## src/rtl/stopwatch_ctrl.sv

```systemverilog
// Stopwatch run/pause/lap/clear controller: button synchronisers with rising-edge
// detection, a 4-state FSM, the count-tick prescaler, and the counter-clear and
// display-freeze controls for the BCD digit chain.
module stopwatch_ctrl #(
    parameter int unsigned TICK_DIV    = 100,
    parameter int unsigned SYNC_STAGES = 2
) (
    input  logic       clk,
    input  logic       reset,
    input  logic       btn_start_stop,
    input  logic       btn_lap_reset,
    input  logic       chain_max,
    output logic       tick_en,
    output logic       count_clear,
    output logic       display_hold,
    output logic       running,
    output logic [1:0] state
);
    localparam int unsigned PW = (TICK_DIV > 2) ? $clog2(TICK_DIV) : 1;
    localparam logic [PW-1:0] PRESC_MAX = PW'(TICK_DIV - 1);

    typedef enum logic [1:0] {
        IDLE  = 2'b00,
        RUN   = 2'b01,
        PAUSE = 2'b10,
        LAP   = 2'b11
    } state_e;

    state_e                 state_q, state_d;
    logic [PW-1:0]          presc_q, presc_d;
    logic [SYNC_STAGES-1:0] sp_sync_q, lp_sync_q;
    logic                   sp_prev_q, lp_prev_q;
    logic                   por_done_q;
    logic                   tick_q, tick_d;
    logic                   clear_q, clear_d;
    logic                   hold_q, hold_d;
    logic                   run_q, run_d;
    // a tick fell due while chain_max was high; forces PAUSE on the next edge
    logic                   sat_q, sat_d;
    logic                   sp_c, lp_c;
    logic                   due_c;

    // Button synchronisers followed by the previous-level flops for edge detection
    always_ff @(posedge clk or negedge reset) begin
        if (!reset) begin
            sp_sync_q <= '0;
            lp_sync_q <= '0;
            sp_prev_q <= 1'b0;
            lp_prev_q <= 1'b0;
        end else begin
            sp_sync_q <= {sp_sync_q[SYNC_STAGES-2:0], btn_start_stop};
            lp_sync_q <= {lp_sync_q[SYNC_STAGES-2:0], btn_lap_reset};
            sp_prev_q <= sp_sync_q[SYNC_STAGES-1];
            lp_prev_q <= lp_sync_q[SYNC_STAGES-1];
        end
    end

    assign sp_c = sp_sync_q[SYNC_STAGES-1] & ~sp_prev_q;
    assign lp_c = lp_sync_q[SYNC_STAGES-1] & ~lp_prev_q;

    // FSM state, prescaler and registered outputs
    always_ff @(posedge clk or negedge reset) begin
        if (!reset) begin
            state_q    <= IDLE;
            presc_q    <= '0;
            por_done_q <= 1'b0;
            tick_q     <= 1'b0;
            clear_q    <= 1'b0;
            hold_q     <= 1'b0;
            run_q      <= 1'b0;
            sat_q      <= 1'b0;
        end else begin
            state_q    <= state_d;
            presc_q    <= presc_d;
            por_done_q <= 1'b1;
            tick_q     <= tick_d;
            clear_q    <= clear_d;
            hold_q     <= hold_d;
            run_q      <= run_d;
            sat_q      <= sat_d;
        end
    end

    // Next-state, prescaler and output decode; start/stop wins over lap/reset
    always_comb begin
        state_d = state_q;
        presc_d = presc_q;
        clear_d = ~por_done_q;
        tick_d  = 1'b0;
        sat_d   = 1'b0;
        due_c   = 1'b0;

        case (state_q)
            IDLE: begin
                if (sp_c) begin
                    state_d = RUN;
                end else if (lp_c) begin
                    clear_d = 1'b1;
                end
            end
            RUN: begin
                if (sat_q || sp_c) begin
                    state_d = PAUSE;
                end else if (lp_c) begin
                    state_d = LAP;
                end
            end
            LAP: begin
                if (sat_q || sp_c) begin
                    state_d = PAUSE;
                end else if (lp_c) begin
                    state_d = RUN;
                end
            end
            PAUSE: begin
                if (sp_c) begin
                    state_d = RUN;
                end else if (lp_c) begin
                    state_d = IDLE;
                    clear_d = 1'b1;
                end
            end
            default: state_d = IDLE;
        endcase

        // prescaler counts only while running; a fresh start begins at zero
        if ((state_q == RUN) || (state_q == LAP)) begin
            presc_d = (presc_q == PRESC_MAX) ? '0 : presc_q + PW'(1);
        end else if ((state_q == IDLE) && (state_d == RUN)) begin
            presc_d = '0;
        end

        run_d  = (state_d == RUN) || (state_d == LAP);
        hold_d = (state_d == LAP);
        due_c  = run_d && (presc_d == PRESC_MAX) && !clear_d;
        tick_d = due_c && !chain_max;
        sat_d  = due_c && chain_max;
    end

    assign tick_en      = tick_q;
    assign count_clear  = clear_q;
    assign display_hold = hold_q;
    assign running      = run_q;
    assign state        = state_q;

endmodule
```

## config.mk

```make
export PLATFORM = asap7
export DESIGN_NAME = stopwatch_ctrl
export DESIGN_NICKNAME = d
export VERILOG_FILES = /design/src/rtl/stopwatch_ctrl.sv
export SDC_FILE = /design/constraint.sdc
export NUM_CORES = 1
export LEC_CHECK = 0
export CAP_MARGIN = 20
export CORE_MARGIN = 1
export CORE_UTILIZATION = 50
export CORNER = TC
export DETAILED_ROUTE_END_ITERATION = 16
export DONT_BUFFER_PORTS = 1
export GPL_ROUTABILITY_DRIVEN = 0
export PLACE_DENSITY_LB_ADDON = 0.25
export SLEW_MARGIN = 20
export SYNTH_ARGS = -nofsm -noshare
export SYNTH_HDL_FRONTEND = slang
export SYNTH_SLANG_ARGS = --single-unit
```

## constraint.sdc

```tcl
# times in ps, capacitances in fF
create_clock -name clk -period 380 [get_ports clk]
set_input_delay 38 -clock clk [delete_from_list [all_inputs] [get_ports clk]]
set_output_delay 38 -clock clk [all_outputs]
set_load 2 [all_outputs]
```

---- After elaboration in Yosys (flattened, before gate mapping) ----
Index checks and enable logic that the tools add are counted.
W data, S select, Z words.
cells by class
  $add $sub $neg .......................... 1
  equality and inequality tests ........... 7
  muxes and demuxes ....................... 14
  bitwise gates (word level) .............. 5
  reduce and logical (&&, ||, !) cells .... 12
operators with widths
  kind                   number
  $mux W7                3
  $eq A7 B7 Y1 const B   2
  $mux W2                7
  $pmux W2 S4            1
  $add A7 B1 Y7 const B  1
  $eq A2 B2 Y1 const B   3
  $logic_and A1 B1 Y1    5
  $eq A2 B1 Y1 const B   2
  $logic_or A1 B1 Y1     3
  $mux W1                3
  $not A1 Y1             3
  $and A1 B1 Y1          2
  $logic_not A1 Y1       2
  $logic_not A2 Y1       1
  $reduce_or A2 Y1       1
storage, ports and cells
  bits in registers ....................... 21
  input port bits ......................... 5
  output and inout port bits .............. 6
  logic and storage cells ................. 51

---- Logic depth before layout (Yosys ltp) ----
Gate-level depths: netlist (run 1).
  word-level depth ........................ 13
  depth in mapped cells ................... 7
  mapped depth without buffers ............ 5

---- Least setup slack after synthesis (run 1) ----
No wires, ideal clock.
  path type ............................... flip-flop to flip-flop
  start point ............................. reg presc_q[1]
  end point ............................... reg sat_q
  setup time .............................. 19.7 ps
  arrival time ............................ 246.8 ps
  data required time ...................... 360.3 ps
  slack ................................... 113.5 ps
  stages on the path, launching flop included .. 8
  clock period less this slack ............ 266.5 ps
  path through ............................ DFFASRHQNx1 -> BUFx6f -> OR5x1 -> XNOR2x1 -> AO32x1 -> BUFx6f -> OA21x2 -> AND3x2
between the ends
  word-level cells in the longest chain between the ends .. 7
  elaborated cells between the ends (all ways) .. 9
  classes of those cells .................. add/sub (1); eq/ne (2); mux (3); reduce/logical (3)
ends and longest elaborated chain
  element                                               line  RTL
  start, declared                                       30    logic [PW-1:0] presc_q, presc_d;
  start signal, assigned                                74    presc_q <= presc_d;
  $add A7 B1 Y7 / $eq A7 B7 Y1 (equally long branches)  128   presc_d = (presc_q == PRESC_MAX) ? '0 : presc_q + PW'(1);
  $mux W7 (*)                                           128
  $mux W7 (*)                                           127   if ((state_q == RUN) || (state_q == LAP)) begin
  net presc_d[5]                                        30
  $eq A7 B7 Y1 (*)                                      135   due_c = run_d && (presc_d == PRESC_MAX) && !clear_d;
  $logic_and A1 B1 Y1 (*) (2 in a row)                  135
  $logic_and A1 B1 Y1 (*)                               137   sat_d = due_c && chain_max;
  net sat_d                                             39    logic sat_q, sat_d;
  end signal, assigned                                  80    sat_q <= sat_d;
  end, declared                                         39
The timed path passes the listed nets; every way through them passes the cells marked *.

---- Worst setup path after layout (run 1) ----
  start point ............................. reg state_q[0], in the netlist state[0]
  end point ............................... reg tick_q, in the netlist tick_en
between the ends
  word-level cells in the longest chain between the ends .. 11
  elaborated cells between the ends (all ways) .. 26
  classes of those cells .................. eq/ne (6); mux (11); reduce/logical (9)
ends and longest elaborated chain
  element                     line           RTL
  start, declared             29             state_e state_q, state_d;
  start signal, assigned      73             state_q <= state_d;
  $mux W2 (on tied branches)  118, 104, 111
  $mux W2 (on tied branches)  116, 102, 109
  $pmux W2 S4                 93             case (state_q)
  $eq A2 B1 Y1                129, 133
  $logic_and A1 B1 Y1         129            end else if ((state_q == IDLE) && (state_d == RUN)) begin
  $mux W7                     129
  $mux W7                     127
  $eq A7 B7 Y1                135
  $logic_and A1 B1 Y1         135
  $logic_and A1 B1 Y1 (*)     135
  $logic_and A1 B1 Y1 (*)     136            tick_d = due_c && !chain_max;
  net tick_d                  34             logic tick_q, tick_d;
  end signal, assigned        76             tick_q <= tick_d;
  end, declared               34
Marks and branches as above.

==> results of run 1 <==
==> worst max-delay path: stages, from the launching register on <==
cell,delay [ps]
DFFASRHQNx1,98
INVx3,39
AO31x2,40
OA221x2,23
AND5x1,45
AND3x2,29
==> final cells by class <==
class / count / area, um^2
inverter: 16 / 0.744
clock buffer: 3 / 0.219
timing repair buffer: 10 / 0.729
fill: 163 / 12.2
tie: 21 / 0.919
multi-input combinational: 50 / 5.82
clock inverter: 1 / 0.0729
sequential: 20 / 7.58
tap: 40 / 1.17
==> worst max path at each step <==
stage,cells after the start,to,start
after floorplan,7,sat_q,presc_q[1]
after CTS,5,tick_en,state[0]
after global routing,5,tick_en,state[0]
final,5,tick_en,state[0]
after detailed placement,5,tick_en,state[0]
after global placement,5,sat_q,state[0]
==> synthesized netlist by cell type (2+ instances only) <==
library cell  instances
AND3x1                5
XNOR2x2               2
AND3x2                2
OR3x1                 2
OA21x2                3
BUFx6f                3
OR4x1                 2
NOR2x1                5
AO32x1                3
BUFx2                 3
DFFASRHQNx1          20
INVx1                14
NAND2x1               4
AND2x2                3
OAI21x1               3
AO21x1                3
==> per-layer routing <==
layer	GRT usage (%)	share of wire (%)
M4	2.03	7.4
M5	2.07	3.7
M3	10.7	52
M6	0	0
M2	10.6	36
M7	0	0
==> cells by family after synthesis <==
group	count (synthesis)	synth area share, %
and+or+nand+nor	27	17.0
xor gates and xnor gates	4	4.36
AOI/OAI and AO/OA	19	17.3
DFF	20	50.4
buffers and inverters	24	10.7
other	1	0.291
==> what timing repair did <==
| action | 4_1_cts | 5_1_grt |
|---|---|---|
| setup buffers | 0 | 0 |
| hold buffers | 7 | 3 |
| endpoints found under the hold margin | 24 | 3 |
==> sequential cells by signal, indices dropped and copies added (netlist names), 2 cells and up <==
name,cells
sp_sync_q,2
state,2
presc_q,7
lp_sync_q,2
==> power by group through the flow <==
stage	Sequential [W]	Combinational [W]	Clock, W
after CTS	0.0000785	0.0000496	0.0000294
final	0.0000786	0.0000503	0.0000289
after detailed placement	0.0000803	0.0000469	0
after global routing	0.0000797	0.0000526	0.0000310
after global placement	0.0000800	0.0000464	0
after floorplan	0.0000651	0.0000694	0
==> per-stage QoR <==
stage	worst slack [ps]	util (%)
2_1_floorplan	113	-
3_3_place_gp	98.4	55.1
3_5_place_dp	95.1	55.1
4_1_cts	87.3	57.8
5_1_grt	77.5	58.6
6_report	87.4	58.6
==> impl_metrics.csv, run 1 <==
group,metric,value,unit
status,outcome,"completed",
floorplan,start_util,51.1,%
clocking,cts_root_buf,"BUFx2",
power_and_ir_drop,ir_worst_vdd,0.00515,V
global_route,first_global_vias,850,
worst_setup_path,critPathRequiredTime,411,ps
clocking,cts_tree,"built",
synthesis,synth_flop_cell,"DFFASRHQNx1",
worst_setup_path,start_kind,"flip-flop",
power_and_ir_drop,power_density,9150,mW/mm^2
floorplan,dieArea,56.0,um^2
power_and_ir_drop,p_clk_share,18.3,%
floorplan,fp-row-count,20,
synthesis,ys_ff_latch,20,
route,num_vias,941,
synthesis,synth.yosys.seq_area_share,50.4,%
sta,hold_viol_final,0,
route,wl_m4,16,um
route,drt_iter0_drc,21,
synthesis,synth_area_leaders,"DFFASRHQNx1, INVx1, AND3x1, BUFx6f, NOR2x1",
worst_setup_path,arrival,324,ps
layout,finalNetCount,127,
hold_path,hold_class,"input pin to asynchronous set/reset pin",
worst_setup_path,timing.rr.start,"state[0]",
global_route,overflow,0,
global_route,grt_max_degree,21,
route,via_per_inst,5.84,
synthesis,syn_inst,95,
clocking,insertion_delay,47,ps
floorplan,die_h,7.49,um
sta,whs,9.69,ps
route,firstDrtPassIters,2,
clocking,cts_buffers,3,
clocking,htree_levels,1,
synthesis,ys_types,34,
sta,setup_viol,0,
placement,dp.cells,147,
floorplan,io_pins,11,
power_and_ir_drop,leakagePower,9.82,nW
sta,fin_crit,293,ps
power_and_ir_drop,p_seq_share,49.8,%
route,wl_per_cell,1.34,um
job,maxCapViolations,0,
clocking,cts_max_path_buffers,2,
worst_setup_path,r2r_cells,5,
worst_setup_path,cp_max_fo,10,
power_and_ir_drop,p_switching,0.0000632,W
layout,postLayoutCellArea,17.2,um^2
layout,area_growth,14.6,%
sta,slew_headroom,73.6,%
global_route,grt_pass1_wl,378,um
sta,finalCritPeriodShare,77.0,%
layout,drive_gt1_share,28.1,%
synthesis,synth_top_area_share,50.4,%
route,wl,216,um
route,m2_length,78,um
power_and_ir_drop,power_frac_comb,31.9,%
synthesis,yosysTopAreaCell,"DFFASRHQNx1",
synthesis,ys_warn_count,1,
floorplan,die_x,7.49,um
floorplan,core_area,29.5,um^2
power_and_ir_drop,swShare,40.1,%
worst_setup_path,cp-end-kind,"flip-flop",
sta,finClkSkew,4.23,ps
route,wl_m3,112,um
placement,port_buffers,0,
power_and_ir_drop,intPower,0.0000946,W
sta,setup_tns,0,ps
clocking,clkTransAtPathRegs,36,ps
route,antenna_left,0,
synthesis,synth-async-reset-ratio,100,%
placement,dpl.hpwl,164,um
clocking,cts.repair.resized,0,
synthesis,syn_area_per_cell,0.158,um^2
sta,maxSlewViolCount,0,
route,drc_errors,0,
layout,final_cell_mix,"TIEHIx1, DFFASRHQNx1, INVx1",
worst_setup_path,r2r_slack,87,ps
layout,n_antenna_cell,0,
sta,tightestPinTransition,84.4,ps
global_route,groute.usage.overall,5.18,%
worst_setup_path,path_class,"flip-flop to flip-flop",
layout,layout.cells.non_filler,161,
layout,final_common_cell,"TIEHIx1",
worst_setup_path,timing.rr.end,"tick_en",
sta,fmax,3420,MHz
clocking,cts_sinks,20,
power_and_ir_drop,total_power,0.000158,W
placement,place_area,16.2,um^2
synthesis,synth_area,15.0,um^2
sta,rsz0062_at_grt,"false",
Power figures use the tool's default switching activity.
==> run 2: changes to the inputs <==
- clock period: 380 -> 270 ps (I/O delays scaled with it)
==> run 2 against run 1 <==
  * Cell area increased by 6.8%
  * The flow now finishes with violations (setup timing)
  * Register-to-register slack lost 88 ps
  * Clock skew is 0.82 ps higher
  * Hold slack lost 4.4 ps
  * Combinational power grew 100%
  * Utilization grew 4.0 points
  * Fmax rose by 8.2%
  * Total power is 53% higher
  * Die area did not move
  * Critical path depth is the same
  * Sequential power grew 26%
==> impl_metrics.csv, run 2 (same netlist as run 1, synthesis figures left out) <==
group,metric,value,unit
floorplan,fp-row-count,20,
worst_setup_path,max_stage_delay,86,ps
sta,slew_headroom,81.5,%
global_route,groute.usage.overall,5.55,%
clocking,cts_sinks,20,
job,maxCapViolations,0,
route,num_vias,981,
power_and_ir_drop,p_seq_share,41.0,%
route,antenna_left,0,
worst_setup_path,start_kind,"flip-flop",
floorplan,dieArea,56.0,um^2
worst_setup_path,path_class,"flip-flop to flip-flop",
sta,maxSlewViolCount,0,
placement,dpl.hpwl,173,um
placement,dp.cells,158,
worst_setup_path,crit_slowest_cell,"DFFASRHQNx1",
sta,setup_ws,-0.542,ps
route,firstDrtPassIters,2,
power_and_ir_drop,intPower,0.000149,W
hold_path,hold_class,"input pin to asynchronous set/reset pin",
global_route,grt_max_degree,13,
layout,postLayoutCellArea,18.4,um^2
sta,setup_viol,2,
power_and_ir_drop,leakagePower,11.7,nW
status,outcome,"finished, violations left",
route,drc_errors,0,
clocking,cts_root_buf,"BUFx2",
placement,port_buffers,0,
layout,layout.cells.non_filler,174,
status,failed_checks,"setup timing",
layout,utilization,62.5,%
layout,final_common_cell,"TIEHIx1",
route,drt_iter0_drc,31,
route,via_per_inst,5.64,
global_route,overflow,0,
clocking,cts_buffers,3,
clocking,clkTransAtPathRegs,36,ps
sta,finClkSkew,5.05,ps
worst_setup_path,r2r_slack,-0.5,ps
worst_setup_path,critPathRequiredTime,300,ps
layout,largest_reg_flops,7,
power_and_ir_drop,total_power,0.000241,W
floorplan,die_x,7.49,um
floorplan,start_util,51.1,%
power_and_ir_drop,power_frac_comb,42.3,%
placement,place_area,17.2,um^2
power_and_ir_drop,power_density,13100,mW/mm^2
sta,whs,5.30,ps
sta,tightestPinTransition,59.1,ps
clocking,htree_levels,1,
global_route,grt_pass1_wl,396,um
layout,n_antenna_cell,0,
sta,fin_crit,271,ps
route,wl,236,um
sta,fmax,3700,MHz
power_and_ir_drop,p_clk_share,16.8,%
power_and_ir_drop,p_switching,0.0000920,W
sta,rsz0062_at_grt,"true",
clocking,cts_max_path_buffers,2,
power_and_ir_drop,ir_worst_vdd,0.00763,V
floorplan,core_area,29.5,um^2
layout,regMostFlops,"presc_q",
power_and_ir_drop,swShare,38.2,%
layout,area_growth,22.4,%
global_route,first_global_vias,900,
layout,finalNetCount,140,
worst_setup_path,crit_chain,"OR4x1 -> XNOR2x2 -> OA22x2 -> AND5x1 -> AND3x2",
floorplan,io_pins,11,
worst_setup_path,cp_max_fo,6,
worst_setup_path,cp-end-kind,"flip-flop",
worst_setup_path,arrival,301,ps
floorplan,die_h,7.49,um
clocking,insertion_delay,47,ps
layout,final_cell_mix,"TIEHIx1, DFFASRHQNx1, BUFx2",
route,wl_per_cell,1.36,um
clocking,cts_tree,"built",
sta,hold_viol_final,0,
sta,finalCritPeriodShare,100,%
layout,drive_gt1_share,35.1,%
run 2: final cells by class:
class | instances | area [um^2]
well taps | 40 | 1.17
tie cells | 21 | 0.919
repair buffers | 23 | 1.90
flip-flops and latches | 20 | 7.58
clock inverters | 1 | 0.0729
clock buffers | 3 | 0.219
multi-input cells | 50 | 5.82
inverters | 16 | 0.744
fillers | 164 | 11.0
run 2: metrics by stage:
stage	setup slack (ps)	setup TNS, ps
finish	-0.542	-1.02
global route	-4.70	-9.39
CTS	0.470	0
detailed placement	8.00	0
global placement	11.1	0
floorplan	3.49	0
run 2: power groups by stage:
stage | clock (W) | sequential, W | combinational (W)
floorplan | 0 | 0.0000916 | 0.0000976
global placement | 0 | 0.0000999 | 0.0000964
detailed placement | 0 | 0.000101 | 0.0000969
CTS | 0.0000412 | 0.0000984 | 0.000102
global route | 0.0000435 | 0.0000994 | 0.000106
finish | 0.0000404 | 0.0000987 | 0.000102
run 2: final timing paths:
kind,from,to,depth (start not counted)
min in group clk,btn_lap_reset,lp_sync_q[0],3
setup / recovery,presc_q[1],tick_en,5
hold reg to reg,lp_sync_q[0],lp_sync_q[1],1
max in group asynchronous,reset,display_hold,4
hold / removal,reset,sp_sync_q[1],3
setup reg to reg,presc_q[1],tick_en,5
run 2: what timing repair did:
action | CTS | global route
hold buffers | 12 | 0
hold endpoints to repair | 24 | 0
setup buffers | 0 | 0
endpoints found under the setup margin | 0 | 2
resized for setup | 0 | 0
run 2: layer usage:
metal | wire (um) | vias up | global-route usage [%]
M7 | 0 | - | 0
M6 | 0 | 0 | 0
M5 | 6 | 0 | 1.93
M4 | 24 | 9 | 2.10
M3 | 121 | 58 | 11.7
M2 | 83 | 545 | 11.3
M1 | - | 369 | -
run 2: critical path, delay by kind of cell (launching register included):
| kind | cells | cell delay [ps] |
|---|---|---|
| simple gates | 3 | 115 |
| xor+xnor | 1 | 30 |
| compound gates | 1 | 22 |
| flops | 1 | 86 |
==> run 3: changes to the inputs <==
- CORE_MARGIN: 1 -> 3
==> run 3 against run 2 <==
  * The flow still finishes with violations (setup timing)
  * Worst setup slack better by 0.52 ps
  * Clock power is 2% higher
  * Utilization is 3.7 points higher
  * Combinational power is 4% higher
  * Sequential power hardly changed
  * Largest power group unchanged
  * Cell area is 0.55% higher
  * Hold slack better by 2.1 ps
  * Register-to-register slack hardly changed
  * Non-clock buffer count is 2 higher
==> impl_metrics.csv, run 3 (same netlist as run 1, synthesis figures left out) <==
group,metric,value,unit
status,outcome,"finished, violations left",
status,failed_checks,"setup timing",
worst_setup_path,timing.rr.end,"tick_en",
layout,final_cell_mix,"TIEHIx1, DFFASRHQNx1, BUFx2",
route,m2_length,85,um
placement,port_buffers,0,
route,wl_m3,134,um
worst_setup_path,cp-end-kind,"flip-flop",
worst_setup_path,crit_chain,"OR4x1 -> XNOR2x2 -> OA22x2 -> AND5x1 -> AND3x2",
floorplan,core_area,28.0,um^2
floorplan,die_h,11.5,um
worst_setup_path,max_stage_delay,86,ps
placement,dp.cells,156,
route,drc_errors,0,
power_and_ir_drop,ir_worst_vdd,0.00727,V
sta,fmax,3700,MHz
layout,final_common_cell,"TIEHIx1",
route,wl_m4,35,um
floorplan,start_util,53.8,%
layout,postLayoutCellArea,18.5,um^2
worst_setup_path,r2r_cells,5,
layout,n_fill_cell,157,
route,wl,267,um
route,via_per_inst,5.59,
clocking,cts_max_path_buffers,2,
worst_setup_path,cp_max_fo,6,
floorplan,die_x,11.5,um
clocking,insertion_delay,47,ps
layout,largest_reg_flops,7,
floorplan,io_pins,11,
sta,rsz0062_at_grt,"true",
worst_setup_path,start_kind,"flip-flop",
sta,maxSlewViolCount,0,
sta,slew_headroom,77.3,%
layout,regMostFlops,"presc_q",
layout,area_growth,23.1,%
worst_setup_path,crit_slowest_cell,"DFFASRHQNx1",
sta,fin_crit,270,ps
placement,dpl.hpwl,190,um
worst_setup_path,path_class,"flip-flop to flip-flop",
route,wl_per_cell,1.53,um
global_route,groute.usage.overall,2.53,%
worst_setup_path,endpoint,"tick_en",
layout,n_antenna_cell,0,
job,maxCapViolations,0,
sta,hold_viol_final,0,
clocking,cts_tree,"built",
worst_setup_path,crit_start,"presc_q[1]",
worst_setup_path,arrival,302,ps
sta,tightestPinTransition,72.6,ps
sta,finClkSkew,4.02,ps
clocking,clkTransAtPathRegs,36,ps
clocking,cts_sinks,20,
clocking,cts_buffers,3,
route,num_vias,973,
global_route,overflow,0,
route,drt_iter0_drc,32,
clocking,htree_levels,1,
global_route,first_global_vias,948,
hold_path,min_from,"btn_lap_reset",
layout,finalNetCount,142,
sta,whs,7.41,ps
floorplan,dieArea,132,um^2
route,firstDrtPassIters,2,
global_route,grt_max_degree,18,
clocking,cts_root_buf,"BUFx2",
floorplan,fp-row-count,19,
worst_setup_path,timing.rr.start,"presc_q[1]",
sta,finalCritPeriodShare,100,%
sta,setup_ws,-0.0188,ps
power_and_ir_drop,leakagePower,11.8,nW
global_route,grt_pass1_wl,440,um
sta,setup_viol,1,
hold_path,hold_class,"input pin to flip-flop",
worst_setup_path,critPathRequiredTime,302,ps
layout,drive_gt1_share,36.0,%
power_and_ir_drop,power_density,13300,mW/mm^2
layout,layout.cells.non_filler,174,
placement,place_area,17.1,um^2
route,antenna_left,0,
worst_setup_path,r2r_slack,-0.02,ps
run 3: cell types whose count changed in the layout (fill, tap and decap cells not counted):
| cell | delta |
|---|---|
| BUFx3 | +1 |
| BUFx2 | +1 |
run 3: what timing repair did:
item / in CTS / in global routing
setup buffers: 1 / 0
pin swaps: 1 / 2
hold endpoints to repair: 24 / 0
resized for setup: 1 / 0
hold buffers: 13 / 0
setup endpoints to repair: 2 / 2
run 3: worst min-delay path by stage:
stage                         endpoint  slack [ps]  cells past startpoint
after floorplan            count_clear           6                      0
after global placement    display_hold           7                      0
after detailed placement  display_hold           7                      0
after CTS                 lp_sync_q[0]           5                      3
after global routing      lp_sync_q[0]           5                      3
final                     lp_sync_q[0]           7                      3
run 3: area by class of cell:
type / instances / area (um^2) / area share, %
clock buffers: 3 / 0.219 / 1.18
clock inverters: 1 / 0.0729 / 0.394
inverters: 16 / 0.744 / 4.02
multi-input cells: 50 / 5.82 / 31.4
flip-flops and latches: 20 / 7.58 / 40.9
well taps: 38 / 1.11 / 5.98
tie cells: 21 / 0.919 / 4.96
repair buffers: 25 / 2.06 / 11.1
run 3: layer usage:
| metal | vias to the layer above | global-route usage, % | share of wire (%) |
|---|---|---|---|
| M7 | - | 0 | 0 |
| M6 | 0 | 0 | 0 |
| M5 | 0 | 1.14 | 4.5 |
| M4 | 10 | 1.46 | 13 |
| M3 | 55 | 5.04 | 50 |
| M2 | 535 | 4.73 | 32 |
| M1 | 373 | - | - |
run 3: worst max-delay path: cells and delay by family (launching register included):
| kind | cells | cell delay (ps) |
|---|---|---|
| XOR/XNOR | 1 | 30 |
| AND/OR/NAND/NOR | 3 | 114 |
| AO/OA/AOI/OAI | 1 | 23 |
| flip-flops | 1 | 86 |
run 3: through the flow:
stage	utilization (%)	setup WS, ps	setup TNS [ps]	total power, W
floorplan	-	3.49	0	0.000189
global placement	61.2	10.9	0	0.000194
detailed placement	61.2	7.23	0	0.000195
CTS	66.2	0.0724	0	0.000246
global route	66.2	-6.17	-12.2	0.000255
finish	66.2	-0.0188	-0.0188	0.000246
run 3: where the power goes:
part | leakage [nW] | internal, W | switching [W]
logic | 8.29 | 0.0000560 | 0.0000499
registers | 3.28 | 0.0000826 | 0.0000159
clock network | 0.281 | 0.0000131 | 0.0000280
